Note: the PDK is modified. The flow below ran on ASAP7 with modified .lib files, in which the cells' delays, pin capacitances and power were randomly rescaled. The results are therefore not those of the original ASAP7. The other PDK files (.lef, .gds, wire RC) are unchanged.

==> config.mk <==
export PLATFORM = asap7
export DESIGN_NAME = spi_target_regs
export DESIGN_NICKNAME = d
export VERILOG_FILES = /design/src/rtl/spi_target_pkg.sv /design/src/rtl/spi_target_sync.sv /design/src/rtl/spi_target_regs.sv
export SDC_FILE = /design/constraint.sdc
export NUM_CORES = 1
export LEC_CHECK = 0
export BUFFER_PORTS_ARGS = -buffer_cell BUFx2_ASAP7_75t_R
export CORE_ASPECT_RATIO = 1.4
export CORE_MARGIN = 0.75
export CORE_UTILIZATION = 32
export CORNER = TC
export DETAILED_ROUTE_END_ITERATION = 16
export RECOVER_POWER = 100
export SYNTH_ARGS = -nofsm -noshare
export SYNTH_HDL_FRONTEND = slang
export SYNTH_SLANG_ARGS = --single-unit
export TC_NLDM_LIB_FILES = /design/modified/asap7sc7p5t_AO_RVT_TT_nldm_211120.lib /design/modified/asap7sc7p5t_INVBUF_RVT_TT_nldm_220122.lib /design/modified/asap7sc7p5t_OA_RVT_TT_nldm_211120.lib /design/modified/asap7sc7p5t_SIMPLE_RVT_TT_nldm_211120.lib /design/modified/asap7sc7p5t_SEQ_RVT_TT_nldm_220123.lib
==> constraint.sdc <==
# times in ps, capacitances in fF
create_clock -name clk_i -period 430 [get_ports clk_i]
set_clock_uncertainty 10 [all_clocks]
set_input_delay 43 -clock clk_i [delete_from_list [all_inputs] [get_ports clk_i]]
set_output_delay 43 -clock clk_i [all_outputs]
set_load 0.5 [all_outputs]
==> src/rtl/spi_target_pkg.sv <==
// rtl/spi_target_pkg.sv - shared types and opcodes for the SPI target register block
package spi_target_pkg;

    typedef enum logic [2:0] {
        IDLE,
        CMD,
        ADDR,
        WDATA,
        RDATA,
        IGNORE
    } state_t;

    localparam logic [7:0] OP_WRITE = 8'h02;
    localparam logic [7:0] OP_READ  = 8'h03;

endpackage

==> src/rtl/spi_target_sync.sv <==
// rtl/spi_target_sync.sv - 2-flop synchroniser with rise/fall detect on the synchronised sample
module spi_target_sync #(
    parameter int W = 3
) (
    input  logic         clk_i,
    input  logic         rst_ni,
    input  logic [W-1:0] async_i,
    output logic [W-1:0] sync_o,
    output logic [W-1:0] rise_o,
    output logic [W-1:0] fall_o
);

    logic [W-1:0] r_meta;
    logic [W-1:0] r_sync;
    logic [W-1:0] r_prev;

    always_ff @(posedge clk_i or negedge rst_ni) begin
        if (!rst_ni) begin
            r_meta <= '0;
            r_sync <= '0;
            r_prev <= '0;
        end else begin
            r_meta <= async_i;
            r_sync <= r_meta;
            r_prev <= r_sync;
        end
    end

    assign sync_o = r_sync;
    assign rise_o = r_sync & ~r_prev;
    assign fall_o = ~r_sync & r_prev;

endmodule

==> src/rtl/spi_target_regs.sv <==
// rtl/spi_target_regs.sv - SPI mode-0 target with byte register file and local port
// Optional feature macro: SPI_TARGET_AUTOINC_EN (address auto-increment per data byte).
module spi_target_regs
    import spi_target_pkg::*;
#(
    parameter  int DEPTH = 16,
    localparam int AW    = $clog2(DEPTH)
) (
    input  logic          clk_i,
    input  logic          rst_ni,
    input  logic          sclk_i,
    input  logic          cs_i,
    input  logic          mosi_i,
    output logic          miso_o,
    output logic          miso_oe_o,
    input  logic          loc_we_i,
    input  logic [AW-1:0] loc_addr_i,
    input  logic [7:0]    loc_wdata_i,
    output logic [7:0]    loc_rdata_o,
    output logic          wr_valid_o,
    output logic [AW-1:0] wr_addr_o,
    output logic [7:0]    wr_data_o,
    output logic          busy_o
);

`ifdef SPI_TARGET_AUTOINC_EN
    localparam bit AUTOINC = 1'b1;
`else
    localparam bit AUTOINC = 1'b0;
`endif

    logic [7:0]    r_mem [DEPTH];
    state_t        r_state;
    logic [2:0]    r_bit_cnt;
    logic [6:0]    r_shift_in;
    logic [7:0]    r_shift_out;
    logic [AW-1:0] r_addr;
    logic          r_is_read;
    logic          r_miso;
    logic          r_miso_oe;
    logic          r_wr_valid;
    logic [AW-1:0] r_wr_addr;
    logic [7:0]    r_wr_data;
    logic [1:0]    r_settle;
    logic          r_armed;

    logic [2:0]    w_sync;
    logic [2:0]    w_rise;
    logic [2:0]    w_fall;
    logic          w_cs;
    logic          w_mosi;
    logic          w_sclk_rise;
    logic          w_sclk_fall;
    logic          w_cs_rise;
    logic          w_cs_fall;
    logic [7:0]    w_byte;
    logic [AW-1:0] w_addr_next;
    logic          w_unused;

    spi_target_sync #(.W(3)) u_sync (
        .clk_i   (clk_i),
        .rst_ni  (rst_ni),
        .async_i ({sclk_i, cs_i, mosi_i}),
        .sync_o  (w_sync),
        .rise_o  (w_rise),
        .fall_o  (w_fall)
    );

    assign w_cs        = w_sync[1];
    assign w_mosi      = w_sync[0];
    assign w_sclk_rise = w_rise[2];
    assign w_sclk_fall = w_fall[2];
    assign w_cs_rise   = w_rise[1];
    assign w_cs_fall   = w_fall[1];
    assign w_unused    = &{1'b0, w_sync[2], w_rise[0], w_fall[0]};

    assign w_byte      = {r_shift_in, w_mosi};
    assign w_addr_next = AUTOINC ? r_addr + AW'(1) : r_addr;

    // The synchroniser resets to 0, so a CS held high across reset looks like a rise;
    // only arm once a settled, genuinely low CS has been observed.
    always_ff @(posedge clk_i or negedge rst_ni) begin
        if (!rst_ni) begin
            r_settle <= '0;
            r_armed  <= 1'b0;
        end else begin
            r_settle <= {r_settle[0], 1'b1};
            if (r_settle[1] && !w_cs) begin
                r_armed <= 1'b1;
            end
        end
    end

    always_ff @(posedge clk_i or negedge rst_ni) begin
        if (!rst_ni) begin
            for (int i = 0; i < DEPTH; i++) begin
                r_mem[i] <= '0;
            end
            r_state     <= IDLE;
            r_bit_cnt   <= '0;
            r_shift_in  <= '0;
            r_shift_out <= '0;
            r_addr      <= '0;
            r_is_read   <= 1'b0;
            r_miso      <= 1'b0;
            r_miso_oe   <= 1'b0;
            r_wr_valid  <= 1'b0;
            r_wr_addr   <= '0;
            r_wr_data   <= '0;
        end else begin
            r_wr_valid <= 1'b0;
            // Local write comes first so a same-address SPI write below overrides it.
            if (loc_we_i) begin
                r_mem[loc_addr_i] <= loc_wdata_i;
            end
            if (w_cs_fall) begin
                r_state   <= IDLE;
                r_bit_cnt <= '0;
                r_miso    <= 1'b0;
                r_miso_oe <= 1'b0;
            end else begin
                case (r_state)
                    IDLE: begin
                        r_miso    <= 1'b0;
                        r_miso_oe <= 1'b0;
                        if (w_cs_rise && r_armed) begin
                            r_state   <= CMD;
                            r_bit_cnt <= '0;
                        end
                    end
                    CMD: begin
                        if (w_sclk_rise) begin
                            r_shift_in <= w_byte[6:0];
                            r_bit_cnt  <= r_bit_cnt + 3'd1;
                            if (r_bit_cnt == 3'd7) begin
                                r_is_read <= (w_byte == OP_READ);
                                r_state   <= (w_byte == OP_WRITE || w_byte == OP_READ) ? ADDR : IGNORE;
                            end
                        end
                    end
                    ADDR: begin
                        if (w_sclk_rise) begin
                            r_shift_in <= w_byte[6:0];
                            r_bit_cnt  <= r_bit_cnt + 3'd1;
                            if (r_bit_cnt == 3'd7) begin
                                r_addr  <= w_byte[AW-1:0];
                                r_state <= r_is_read ? RDATA : WDATA;
                            end
                        end
                    end
                    WDATA: begin
                        if (w_sclk_rise) begin
                            r_shift_in <= w_byte[6:0];
                            r_bit_cnt  <= r_bit_cnt + 3'd1;
                            if (r_bit_cnt == 3'd7) begin
                                r_mem[r_addr] <= w_byte;
                                r_wr_valid    <= 1'b1;
                                r_wr_addr     <= r_addr;
                                r_wr_data     <= w_byte;
                                r_addr        <= w_addr_next;
                            end
                        end
                    end
                    RDATA: begin
                        if (w_sclk_rise) begin
                            r_bit_cnt <= r_bit_cnt + 3'd1;
                            if (r_bit_cnt == 3'd7) begin
                                r_addr <= w_addr_next;
                            end
                        end else if (w_sclk_fall) begin
                            r_miso_oe <= 1'b1;
                            // Bit count 0 marks a byte boundary: snapshot the register here.
                            if (r_bit_cnt == 3'd0) begin
                                r_miso      <= r_mem[r_addr][7];
                                r_shift_out <= {r_mem[r_addr][6:0], 1'b0};
                            end else begin
                                r_miso      <= r_shift_out[7];
                                r_shift_out <= {r_shift_out[6:0], 1'b0};
                            end
                        end
                    end
                    IGNORE: begin
                        r_miso_oe <= 1'b0;
                    end
                    default: begin
                        r_state <= IDLE;
                    end
                endcase
            end
        end
    end

    assign miso_o      = r_miso;
    assign miso_oe_o   = r_miso_oe;
    assign wr_valid_o  = r_wr_valid;
    assign wr_addr_o   = r_wr_addr;
    assign wr_data_o   = r_wr_data;
    assign busy_o      = w_cs;
    assign loc_rdata_o = r_mem[loc_addr_i];

endmodule
==> asap7_excerpts/config.mk <==
# Some lines of asap7/config.mk
# The design's config.mk overrides what is set with ?=.
export DONT_USE_CELLS          = *x1p*_ASAP7* *xp*_ASAP7*
export DONT_USE_CELLS          += SDF* ICG*
export IO_PLACER_H             ?= M4
export IO_PLACER_V             ?= M5
export MIN_ROUTING_LAYER       ?= M2
export MIN_CLK_ROUTING_LAYER   ?= M4
export MAX_ROUTING_LAYER       ?= M7
==> asap7_excerpts/tech.lef <==
# Some lines of asap7/lef/asap7_tech_1x_201209.lef
LAYER M1
  TYPE ROUTING ;
  DIRECTION VERTICAL ;
  PITCH 0.036 ;
  WIDTH 0.018 ;
END M1
LAYER M2
  TYPE ROUTING ;
  DIRECTION HORIZONTAL ;
  WIDTH 0.018 ;
  PITCH 0.045 0.036 ;
END M2
LAYER M3
  TYPE ROUTING ;
  DIRECTION VERTICAL ;
  PITCH 0.036 ;
  WIDTH 0.018 ;
END M3
LAYER M4
  TYPE ROUTING ;
  DIRECTION HORIZONTAL ;
  PITCH 0.048 ;
  WIDTH 0.024 ;
END M4
LAYER M5
  TYPE ROUTING ;
  DIRECTION VERTICAL ;
  PITCH 0.048 ;
  WIDTH 0.024 ;
END M5
LAYER M6
  TYPE ROUTING ;
  DIRECTION HORIZONTAL ;
  PITCH 0.064 ;
  WIDTH 0.032 ;
END M6
LAYER M7
  TYPE ROUTING ;
  DIRECTION VERTICAL ;
  PITCH 0.064 ;
  WIDTH 0.032 ;
  TYPE ROUTING ;
  DIRECTION VERTICAL ;
END M7
# Some lines of asap7/lef/asap7sc7p5t_28_R_1x_220121a.lef
SITE asap7sc7p5t
  CLASS CORE ;
  SIZE 0.054 BY 0.270 ;
END asap7sc7p5t
==> asap7_excerpts/setRC.tcl <==
# Some lines of asap7/setRC.tcl
# Resistance in kohm and capacitance in fF, per um of wire. Final timing uses extracted values instead.
set_layer_rc -layer M2 -resistance 4.62311E-02 -capacitance 1.84542E-01
set_layer_rc -layer M3 -resistance 3.63251E-02 -capacitance 1.53955E-01
set_layer_rc -layer M4 -resistance 2.03083E-02 -capacitance 1.89434E-01
set_layer_rc -layer M5 -resistance 1.93005E-02 -capacitance 1.71593E-01
set_layer_rc -layer M6 -resistance 1.18619E-02 -capacitance 1.76146E-01
set_layer_rc -layer M7 -resistance 1.25311E-02 -capacitance 1.47030E-01
set_wire_rc -signal -resistance 3.23151E-02 -capacitance 1.73323E-01
set_wire_rc -clock -resistance 5.13971E-02 -capacitance 1.44549E-01
==> asap7_excerpts/modified/cells.lib <==
/* modified .lib: these are not the original PDK's values */
/* An excerpt, not the whole library; the values are the modified ones that the flow read. Cells:
   for some kinds of gate, the type with the most total area after synthesis. It also covers part of
   the worst setup path after layout. Some of that path's arcs have their delay table, with only the
   index points near the path's slews and loads. Of an arc's conditions, only those that set its
   delay on the path are kept. Further tables are examples, with their first few index points only.
   Units and nominal conditions, the same in each file, are given once. Everything else is left out.
   */
/* /design/modified/asap7sc7p5t_AO_RVT_TT_nldm_211120.lib (modified) */
library (asap7sc7p5t_AO_RVT_TT_nldm_211120) {
  delay_model : table_lookup;
  capacitive_load_unit (1,ff);
  leakage_power_unit : "1pW";
  time_unit : "1ps";
  voltage_unit : "1V";
  nom_voltage : 0.7;
  lu_table_template (delay_template_7x7_x1) {
    variable_1 : input_net_transition;
    variable_2 : total_output_net_capacitance;
  }
  cell (AOI21x1_ASAP7_75t_R) {
    area : 0.11664;
    leakage_power () {
      value : 53.3228;
    }
    pin (Y) {
      direction : output;
      function : "(!A1 * !B) + (!A2 * !B)";
      timing () {
        related_pin : "B";
        timing_sense : negative_unate;
        timing_type : combinational;
        when : "(A1 * !A2)";
        cell_rise (delay_template_7x7_x1) {
          index_1 ("10, 20");
          index_2 ("0.36, 0.72, 1.44, 2.88");
          values ( \
            "14.1174, 16.1031, 20.1393, 27.9642", \
            "17.9156, 20.3864, 24.5546, 32.2898" \
          );
        }
      }
    }
    pin (A1) {
      direction : input;
      capacitance : 1.26827;
    }
    pin (A2) {
      direction : input;
      capacitance : 1.09815;
    }
    pin (B) {
      direction : input;
      capacitance : 1.29318;
    }
  }
}
/* /design/modified/asap7sc7p5t_INVBUF_RVT_TT_nldm_220122.lib (modified) */
library (asap7sc7p5t_INVBUF_RVT_TT_nldm_211120) {
  lu_table_template (delay_template_7x7_x1) {
    variable_1 : input_net_transition;
    variable_2 : total_output_net_capacitance;
  }
  cell (BUFx2_ASAP7_75t_R) {
    area : 0.0729;
    leakage_power () {
      value : 90.0412;
    }
    pin (Y) {
      direction : output;
      function : "A";
    }
    pin (A) {
      direction : input;
      capacitance : 0.470166;
    }
  }
  cell (BUFx3_ASAP7_75t_R) {
    area : 0.08748;
    pin (Y) {
      direction : output;
      function : "A";
      timing () {
        related_pin : "A";
        timing_sense : positive_unate;
        timing_type : combinational;
        cell_fall (delay_template_7x7_x1) {
          index_1 ("10, 20, 40");
          index_2 ("5.76, 11.52, 23.04");
          values ( \
            "19.4589, 24.797, 34.9549", \
            "22.3782, 27.5809, 37.7294", \
            "27.5343, 32.8922, 42.9451" \
          );
        }
      }
    }
    pin (A) {
      direction : input;
      capacitance : 0.554039;
    }
  }
  cell (INVx1_ASAP7_75t_R) {
    area : 0.04374;
    leakage_power () {
      value : 36.8343;
    }
    pin (Y) {
      direction : output;
      function : "!A";
      timing () {
        related_pin : "A";
        timing_sense : negative_unate;
        timing_type : combinational;
        cell_rise (delay_template_7x7_x1) {
          index_1 ("5, 10");
          index_2 ("0.72, 1.44, 2.88");
          values ( \
            "6.56179, 9.34919, 14.7967", \
            "8.26439, 11.0351, 16.4473" \
          );
        }
      }
    }
    pin (A) {
      direction : input;
      capacitance : 0.712917;
    }
  }
}
/* /design/modified/asap7sc7p5t_OA_RVT_TT_nldm_211120.lib (modified) */
library (asap7sc7p5t_OA_RVT_TT_nldm_211120) {
  lu_table_template (delay_template_7x7_x1) {
    variable_1 : input_net_transition;
    variable_2 : total_output_net_capacitance;
  }
  power_lut_template (power_template_7x7_x1) {
    variable_1 : input_transition_time;
    variable_2 : total_output_net_capacitance;
  }
  cell (OA211x2_ASAP7_75t_R) {
    area : 0.11664;
    leakage_power () {
      value : 129.926;
    }
    pin (Y) {
      direction : output;
      function : "(A1 * B * C) + (A2 * B * C)";
      timing () {
        related_pin : "C";
        timing_sense : positive_unate;
        timing_type : combinational;
        when : "(A1 * A2 * B)";
        cell_fall (delay_template_7x7_x1) {
          index_1 ("40, 80");
          index_2 ("1.44, 2.88");
          values ( \
            "53.7559, 58.1495", \
            "69.2186, 73.6836" \
          );
        }
      }
      internal_power () {
        related_pin : "C";
        when : "(!A1 * A2 * B)";
        rise_power (power_template_7x7_x1) {
          index_1 ("5, 10");
          index_2 ("1.44, 2.88");
          values ( \
            "0.151434, 0.156409", \
            "0.149848, 0.154934" \
          );
        }
      }
    }
    pin (A1) {
      direction : input;
      capacitance : 0.468568;
    }
    pin (A2) {
      direction : input;
      capacitance : 0.496232;
    }
    pin (B) {
      direction : input;
      capacitance : 0.37806;
    }
    pin (C) {
      direction : input;
      capacitance : 0.388276;
    }
  }
}
/* /design/modified/asap7sc7p5t_SIMPLE_RVT_TT_nldm_211120.lib (modified) */
library (asap7sc7p5t_SIMPLE_RVT_TT_nldm_211120) {
  lu_table_template (delay_template_7x7_x1) {
    variable_1 : input_net_transition;
    variable_2 : total_output_net_capacitance;
  }
  power_lut_template (power_template_7x7_x1) {
    variable_1 : input_transition_time;
    variable_2 : total_output_net_capacitance;
  }
  cell (AND3x1_ASAP7_75t_R) {
    area : 0.08748;
    leakage_power () {
      value : 56.4256;
    }
    pin (Y) {
      direction : output;
      function : "(A * B * C)";
      timing () {
        related_pin : "A";
        timing_sense : positive_unate;
        timing_type : combinational;
        cell_rise (delay_template_7x7_x1) {
          index_1 ("5, 10");
          index_2 ("0.72, 1.44");
          values ( \
            "18.3987, 21.5759", \
            "19.4872, 22.7041" \
          );
        }
      }
    }
    pin (A) {
      direction : input;
      capacitance : 0.595653;
    }
    pin (B) {
      direction : input;
      capacitance : 0.558545;
    }
    pin (C) {
      direction : input;
      capacitance : 0.557813;
    }
  }
  cell (NAND2x1_ASAP7_75t_R) {
    area : 0.08748;
    leakage_power () {
      value : 41.9683;
    }
    pin (Y) {
      direction : output;
      function : "(!A) + (!B)";
      timing () {
        related_pin : "A";
        timing_sense : negative_unate;
        timing_type : combinational;
        cell_rise (delay_template_7x7_x1) {
          index_1 ("5, 10, 20");
          index_2 ("0.72, 1.44, 2.88");
          values ( \
            "12.3487, 15.8761, 22.7561", \
            "14.3901, 18.0333, 24.8903", \
            "18.7433, 22.3179, 29.2598" \
          );
        }
      }
      internal_power () {
        related_pin : "B";
        rise_power (power_template_7x7_x1) {
          index_1 ("5, 10, 20");
          index_2 ("0.72, 1.44, 2.88");
          values ( \
            "0.16675, 0.173383, 0.178755", \
            "0.16019, 0.165387, 0.171398", \
            "0.1537, 0.157654, 0.163644" \
          );
        }
      }
    }
    pin (A) {
      direction : input;
      capacitance : 0.861459;
    }
    pin (B) {
      direction : input;
      capacitance : 0.861588;
    }
  }
  cell (NOR2x1_ASAP7_75t_R) {
    area : 0.08748;
    leakage_power () {
      value : 36.9283;
    }
    pin (Y) {
      direction : output;
      function : "(!A * !B)";
      timing () {
        related_pin : "A";
        timing_sense : negative_unate;
        timing_type : combinational;
        cell_rise (delay_template_7x7_x1) {
          index_1 ("5, 10");
          index_2 ("0.72, 1.44");
          values ( \
            "9.02126, 11.7484", \
            "10.4828, 13.2314" \
          );
        }
      }
    }
    pin (A) {
      direction : input;
      capacitance : 1.01137;
    }
    pin (B) {
      direction : input;
      capacitance : 1.02735;
    }
  }
  cell (OR3x1_ASAP7_75t_R) {
    area : 0.08748;
    leakage_power () {
      value : 49.3933;
    }
    pin (Y) {
      direction : output;
      function : "(A) + (B) + (C)";
    }
    pin (A) {
      direction : input;
      capacitance : 0.508698;
    }
    pin (B) {
      direction : input;
      capacitance : 0.475633;
    }
    pin (C) {
      direction : input;
      capacitance : 0.475879;
    }
  }
  cell (OR4x1_ASAP7_75t_R) {
    area : 0.10206;
    pin (Y) {
      direction : output;
      function : "(A) + (B) + (C) + (D)";
      timing () {
        related_pin : "D";
        timing_sense : positive_unate;
        timing_type : combinational;
        cell_fall (delay_template_7x7_x1) {
          index_1 ("10, 20, 40");
          index_2 ("0.72, 1.44");
          values ( \
            "45.9752, 50.9262", \
            "48.2498, 53.2263", \
            "52.4127, 57.3746" \
          );
        }
      }
    }
    pin (A) {
      direction : input;
      capacitance : 0.51271;
    }
    pin (B) {
      direction : input;
      capacitance : 0.474595;
    }
    pin (C) {
      direction : input;
      capacitance : 0.471088;
    }
    pin (D) {
      direction : input;
      capacitance : 0.48782;
    }
  }
  cell (TIEHIx1_ASAP7_75t_R) {
    area : 0.04374;
    leakage_power () {
      value : 0.42088;
    }
    pin (H) {
      direction : output;
      function : "1";
    }
  }
}
/* /design/modified/asap7sc7p5t_SEQ_RVT_TT_nldm_220123.lib (modified) */
library (asap7sc7p5t_SEQ_RVT_TT_nldm_220123) {
  lu_table_template (delay_template_7x7) {
    variable_1 : input_net_transition;
    variable_2 : total_output_net_capacitance;
  }
  power_lut_template (passive_power_template_7x1) {
    variable_1 : input_transition_time;
  }
  cell (DFFASRHQNx1_ASAP7_75t_R) {
    area : 0.37908;
    leakage_power () {
      value : 253.928;
    }
    pin (QN) {
      direction : output;
      function : "IQN";
      timing () {
        related_pin : "CLK";
        timing_sense : non_unate;
        timing_type : rising_edge;
        cell_fall (delay_template_7x7) {
          index_1 ("10, 20, 40");
          index_2 ("2.88, 5.76, 11.52");
          values ( \
            "71.7032, 85.6695, 108.154", \
            "75.1984, 89.1672, 111.653", \
            "81.0929, 95.0658, 117.568" \
          );
        }
      }
    }
    pin (CLK) {
      direction : input;
      capacitance : 0.546221;
      internal_power () {
        when : "(!D * !RESETN * !SETN * !QN)";
        rise_power (passive_power_template_7x1) {
          index_1 ("5, 10, 20");
          values ( \
            "0.226962, 0.224492, 0.220344" \
          );
        }
      }
    }
    pin (D) {
      direction : input;
      capacitance : 0.662781;
    }
    pin (RESETN) {
      direction : input;
      capacitance : 0.872952;
    }
    pin (SETN) {
      direction : input;
      capacitance : 1.27375;
    }
    ff (IQN,IQNN) {
      clear : "!SETN";
      clocked_on : "CLK";
      next_state : "!D";
      preset : "!RESETN";
    }
  }
}
Results with the modified .lib:
After elaboration in Yosys (flattened, before gate mapping)
Cells that the tools add are included.
{"block": "op_classes", "n_addsub": 1, "magnitude_cmp": 4, "n_eq_ne": 17, "muxes": 44, "bitwise": 8, "n_reduce_logical": 24}
{"cell": "$mux 128", "n": 5}
{"cell": "$bwmux 128", "n": 2}
{"cell": "$bmux 8 s4", "n": 2}
{"cell": "$demux 8 s4", "n": 2}
{"cell": "$mux 8", "n": 7}
{"cell": "$mux 3", "n": 11}
{"cell": "$eq 8x2->1 const B", "n": 2}
{"cell": "$reduce_and 4->1", "n": 4}
{"cell": "$ne 3x1->1 const B", "n": 4}
{"cell": "$pmux 3 s4", "n": 1}
{"cell": "$reduce_and 3->1", "n": 4}
{"cell": "$mux 1", "n": 11}
{"cell": "$ge 5x5->1 const B", "n": 2}
{"cell": "$lt 5x1->1 const B", "n": 2}
{"cell": "$not 4->5", "n": 2}
{"cell": "$eq 3x3->1 const B", "n": 3}
{"cell": "$ne 3x2->1 const B", "n": 3}
{"cell": "$reduce_bool 3->1", "n": 3}
{"cell": "$and 3x3->3", "n": 2}
{"cell": "$eq 3x2->1 const B", "n": 2}
{"cell": "$logic_not 3->1", "n": 2}
{"cell": "$not 3->3", "n": 2}
{"cell": "$pmux 3 s2", "n": 1}
{"cell": "$reduce_and 6->1", "n": 1}
{"cell": "other kinds (12)", "n": 18}
{"block": "word_totals", "ff_bits": 181, "in_bits": 18, "output_inout_bits": 24, "wordCells": 130}

Depth between registers and ports, before layout
{"block": "depth", "ltp_word": 12, "ltp_mapped": 10, "depth_no_buf": 5}

Modules after synthesis
Synthesis repeated with hierarchy kept, for this count alone.
{"block": "unflattened", "hier_cells": 1437, "area_unflattened_um2": 183.212}
{"module": "spi_target_regs", "n_inst": 1, "cells_per_inst": 1415, "area_each_um2": 178.474, "seq_area_each_um2": 64.823}
{"module": "spi_target_sync", "n_inst": 1, "cells_per_inst": 22, "area_each_um2": 4.738, "seq_area_each_um2": 3.412}

Worst setup path before layout
Ideal clock, no wire load.
{"block": "synth_path", "kind": "register -> register", "start": "reg r_bit_cnt[0]", "end": "reg r_mem[22] (netlist name)", "setup_time_ps": 28.7, "arrival_ps": 328.5, "required_time_ps": 391.3, "path_slack_ps": 62.8, "path_stages_with_launch": 7, "path_buffers": 1, "synth_period_minus_slack_ps": 367.2, "cell_sequence": "DFFASRHQNx1 > OR2x2 > OR4x1 > BUFx6f > OR5x1 > OA211x2 > AOI21x1"}
{"block": "synth_via", "elab_chain_cells": 5}
{"item": "from (decl)", "line_no": "spi_target_regs.sv:34", "rtl": "logic [2:0] r_bit_cnt;"}
{"item": "from (signal assigned)", "line_no": "spi_target_regs.sv:134", "rtl": "r_bit_cnt <= r_bit_cnt + 3'd1;"}
{"item": "from (signal assigned)", "line_no": "spi_target_regs.sv:144", "rtl": "r_bit_cnt <= r_bit_cnt + 3'd1;"}
{"item": "from (signal assigned)", "line_no": "spi_target_regs.sv:154", "rtl": "r_bit_cnt <= r_bit_cnt + 3'd1;"}
{"item": "$eq 3x3->1"}
{"item": "$mux 128", "line_no": "spi_target_regs.sv:155", "rtl": "if (r_bit_cnt == 3'd7) begin"}
{"item": "$mux 128", "line_no": "spi_target_regs.sv:152", "rtl": "if (w_sclk_rise) begin"}
{"item": "$mux 128", "line_no": "spi_target_regs.sv:122", "rtl": "case (r_state)"}
{"item": "$mux 128", "line_no": "spi_target_regs.sv:116", "rtl": "if (w_cs_fall) begin"}
{"item": "to (signal, indexed assignment)", "line_no": "spi_target_regs.sv:114", "rtl": "r_mem[loc_addr_i] <= loc_wdata_i;"}
{"item": "to (signal, indexed assignment)", "line_no": "spi_target_regs.sv:156", "rtl": "r_mem[r_addr] <= w_byte;"}
{"item": "to (decl)", "line_no": "spi_target_regs.sv:32", "rtl": "logic [7:0] r_mem [DEPTH];"}
No other way between the ends.
A chain may end at the register's enable or synchronous reset.

Worst setup path in the final report
{"block": "layout_path", "start": "reg r_bit_cnt[1]", "end": "reg r_mem[42] (netlist name)"}
The elaborated chain is that of the path after synthesis.

The excerpt's cells in the synthesized netlist
{"cell_type": "DFFASRHQNx1", "n": 179, "area_um2": 67.855}
{"cell_type": "OA211x2", "n": 223, "area_um2": 26.011}
{"cell_type": "NAND2x1", "n": 269, "area_um2": 23.532}
{"cell_type": "AOI21x1", "n": 127, "area_um2": 14.813}
{"cell_type": "BUFx2", "n": 141, "area_um2": 10.279}
{"cell_type": "INVx1", "n": 142, "area_um2": 6.211}
{"cell_type": "NOR2x1", "n": 40, "area_um2": 3.499}
{"cell_type": "OR3x1", "n": 30, "area_um2": 2.624}
{"cell_type": "OR4x1", "n": 23, "area_um2": 2.347}
{"cell_type": "AND3x1", "n": 26, "area_um2": 2.274}
{"cell_type": "BUFx3", "n": 3, "area_um2": 0.262}
{"cell_type": "TIEHIx1", "n": 1, "area_um2": 0.044}
{"cell_type": "other types (17)", "n": 220, "area_um2": 21.972}
{"cell_type": "total", "n": 1424, "area_um2": 181.725}

Worst setup path after layout, arc by arc
With extracted wires. A load is pins plus wire; the timer also models wire resistance, so a delay can differ from the table's value at that load.
{"block": "layout_path_start", "kind": "register -> register", "launch_clk_at_ps": 63.2}
{"cell_type": "DFFASRHQNx1", "pins": "CLK -> QN", "edge_in_out": "rise -> fall", "input_wire_delay_ps": 0.0, "input_transition_ps": 11.8, "fanout": 5, "output_load_fF": 3.73, "arc_delay_ps": 76.2}
{"cell_type": "OR2x2", "pins": "B -> Y", "edge_in_out": "fall -> fall", "input_wire_delay_ps": 0.4, "input_transition_ps": 46.8, "fanout": 2, "output_load_fF": 1.37, "arc_delay_ps": 42.1}
{"cell_type": "OR4x1", "pins": "D -> Y", "edge_in_out": "fall -> fall", "input_wire_delay_ps": 0.2, "input_transition_ps": 14.5, "fanout": 1, "output_load_fF": 0.68, "arc_delay_ps": 46.7}
{"cell_type": "BUFx3", "pins": "A -> Y", "edge_in_out": "fall -> fall", "input_wire_delay_ps": 0.1, "input_transition_ps": 17.1, "fanout": 21, "output_load_fF": 17.83, "arc_delay_ps": 26.8}
{"cell_type": "OR4x1", "pins": "A -> Y", "edge_in_out": "fall -> fall", "input_wire_delay_ps": 9.8, "input_transition_ps": 50.0, "fanout": 8, "output_load_fF": 6.04, "arc_delay_ps": 78.9}
{"cell_type": "OA211x2", "pins": "C -> Y", "edge_in_out": "fall -> fall", "input_wire_delay_ps": 2.6, "input_transition_ps": 64.5, "fanout": 1, "output_load_fF": 1.45, "arc_delay_ps": 63.2}
{"cell_type": "AOI21x1", "pins": "B -> Y", "edge_in_out": "fall -> rise", "input_wire_delay_ps": 0.1, "input_transition_ps": 17.4, "fanout": 1, "output_load_fF": 0.88, "arc_delay_ps": 20.2}
{"block": "layout_path_end", "arrival_ps": 430.6, "required_time_ps": 452.7, "path_slack_ps": 22.1}

Results with the modified .lib:
==> flow_summary.toml <==
[run_status]
status = "finished, final reports clean"

[setup_path]
arrival_ps = 431
worstPathMaxFanout = 21
critPathMostFrequentCell = "OR4x1"
critical_path.startpoint_type = "flop"
end_kind = "flop"
path_cells = "OR2x2 > OR4x1 > BUFx3 > OR4x1 > OA211x2 > AOI21x1"
crit_type = "flop to flop"
max_stage_delay_ps = 79
slowest_stage = "OR4x1"
required_ps = 453

[power]
p_sw_w = 0.000757
clkPwrFrac_pct = 32.2
cellPowerDensity_mw_per_mm2 = 8920
ir_drop_mv = 4.03
pwr-share-seq_pct = 32.8
pwr-share-comb_pct = 35.0
power_w = 0.00179
p_leak_nw = 90.6
p_int_w = 0.00104
swShare_pct = 42.2

[clocking]
ctsResizeCount = 0
insertion_delay_ps = 64
htreeDepth = 4
cts_made_buffers = 17
cts-root-buf = "BUFx8"
cts_max_path_buffers = 2
cts_sinks = 179
clk_pin_slew_ps = 12
cts_tree = "done"

[global_routing]
overflow = 0
grt_first_pass_wirelength_mm = 7.86
grt.total_usage_pct = 10.2
grt_max_degree = 65
grt_pass1_vias = 12583

[sta]
rsz0062_at_grt = "no"
fin_crit_ps = 408
fmax_mhz = 2450
slew_headroom_pct = 28.1
hold_violations = 0
final_max_slew_viol_count = 0
period_share_pct = 94.9
tightest_slew_ps = 230
setup_tns_ps = 0
setup_viol = 0

[drt]
first_pass_iters = 4
drcViolationCount = 0
routed_wl_mm = 5.47
m3_length_mm = 3.11
wl_per_cell_um = 3.05
wl_m2_mm = 1.76
drt-initial-drc-count = 487
drt-vias-per-instance = 8.21
wl_m4_um = 426
ant_nets = 0
vias = 14728

[place]
gp_congestion = 0.587
io_buffers = 41
place_area_um2 = 192
hpwl_mm = 3.82
dp.cells = 1749

[die]
die_h_um = 29.7
num_rows = 104
fp.dieArea_um2 = 643
die_width_um = 21.6
ios = 42
initial_core_util_pct = 32.2
coreArea_um2 = 564

[logic_synthesis]
postSynthCellCount = 1424
synth.cell_area_um2 = 182
yosysUniqueCellTypes = 29
yosys_register_bits = 179
syn-mean-instance-area_um2 = 0.128
ys_seq_area_share_pct = 37.3
yosys_warnings = 1

[finish]
drive_gt1_share_pct = 26.6
nNetsFinal = 1590
final_area_um2 = 201
diodes = 0
area_growth_pct = 10.7
final_cell_count_no_fill = 1793
postLayoutCoreUtil_pct = 35.7

[job]
max-cap-violations = 0

[hold_path]
worstHoldPathType = "primary input to flop"
## cells in the mapped netlist (all sizes together)
cell | n | area, um^2
AND2 | 14 | 1.22
AND3 | 26 | 2.27
AND4 | 16 | 1.63
AND5 | 14 | 1.63
AO21 | 91 | 7.96
AO211 | 2 | 0.467
AO22 | 1 | 0.131
AO222 | 1 | 0.175
AO32 | 14 | 1.63
AOI21 | 127 | 14.8
AOI211 | 1 | 0.175
AOI22 | 1 | 0.146
BUF | 146 | 10.8
DFFASRHQN | 179 | 67.9
INV | 143 | 6.27
NAND2 | 269 | 23.5
NAND3 | 1 | 0.160
NOR2 | 40 | 3.50
OA21 | 47 | 4.80
OA211 | 223 | 26.0
OAI21 | 3 | 0.350
OR2 | 5 | 0.437
OR3 | 30 | 2.62
OR4 | 23 | 2.35
OR5 | 6 | 0.700
TIEHI | 1 | 0.0437
## area by class of cell
type | instances | area [um^2]
multi-input combinational | 955 | 96.7
clock inverter | 14 | 3.22
tap | 208 | 6.07
fill | 2794 | 363
inverter | 143 | 6.27
timing repair buffer | 96 | 7.79
sequential | 179 | 67.9
tie | 180 | 7.87
clock buffer | 18 | 5.39
## cell families (layout without fill, tap and decap cells)
| logic type | count (synthesis) | after routing | synth area share [%] |
|---|---|---|---|
| AOI/OAI and AO/OA | 511 | 511 | 31.2 |
| and+or+nand+nor | 444 | 444 | 22.0 |
| buffers and inverters | 289 | 271 | 9.41 |
| DFF | 179 | 179 | 37.3 |
| other | 1 | 180 | 0.0241 |
## worst max-delay path: cells and delay by family, from the launching register on
| kind | cells | cell delay, ps |
|---|---|---|
| and+or+nand+nor | 3 | 168 |
| AOI/OAI and AO/OA | 2 | 83 |
| DFF | 1 | 76 |
| buffers and inverters | 1 | 27 |
## cells in the final DEF (no fill, tap or decap)
cell          count
BUFx3            35
OA21x2           47
AOI21x1         127
AO32x1           14
OR2x2             5
INVx5             5
CKINVDCx8         3
AO22x1            1
AO211x2           2
BUFx2            58
INVx1           142
AO21x1           91
AND2x2           14
BUFx16f          16
CKINVDCx5p33      2
NAND2x1         269
TIEHIx1         180
AND4x1           16
NAND3x1           1
DFFASRHQNx1     179
NOR2x1           40
AOI22x1           1
AOI211x1          1
AND3x1           26
CKINVDCx6p67      3
OR5x1             6
BUFx6f            4
INVx2             2
OR4x1            23
AO222x2           1
BUFx8             1
OR3x1            30
AND5x1           14
OAI21x1           3
OA211x2         223
## per-layer routing
metal	track usage, %	share of wire [%]
M7	0	0
M2	21.0	32
M4	1.43	7.8
M5	2.84	3.1
M3	23.8	57
M6	0	0.018
## per-stage QoR
step,setup slack (ps),hold WS [ps]
final,22.1,6.46
after global routing,14.5,3.34
after global placement,42.9,35.0
after floorplan,62.8,11.0
after detailed placement,38.5,35.1
after CTS,30.9,2.71
## timing repair
item                      in CTS  in global routing
hold endpoints to repair      54                  0
hold buffers                  12                  0
setup buffers                  0                  0
## power by group through the flow
stage	Clock (W)	Combinational, W	Sequential [W]
final	0.000578	0.000628	0.000588
after floorplan	0	0.000528	0.000569
after global routing	0.000600	0.000654	0.000594
after detailed placement	0	0.000622	0.000592
after CTS	0.000583	0.000625	0.000587
after global placement	0	0.000616	0.000592
## worst paths after layout
kind                       slack [ps]             start  depth (start not counted)          endpoint
setup / recovery                   22      r_bit_cnt[1]                          6         r_mem[42]
hold / removal                      6            sclk_i                          4  u_sync.r_meta[2]
setup reg to reg                   22      r_bit_cnt[1]                          6         r_mem[42]
hold reg to reg                    39  u_sync.r_meta[0]                          1  u_sync.sync_o[0]
max in group asynchronous         195            rst_ni                          4        r_state[1]
min in group asynchronous          28            rst_ni                          3      wr_data_o[7]
## registers in the layout (all words and copies together) (netlist names), 2 cells and up
name,flops
u_sync.r_meta,3
u_sync.r_prev,2
r_settle,2
r_addr,4
r_mem,128
r_bit_cnt,3
r_shift_out,7
wr_addr_o,4
wr_data_o,8
u_sync.sync_o,3
r_shift_in,7
r_state,3
Power figures use the tool's default switching activity.
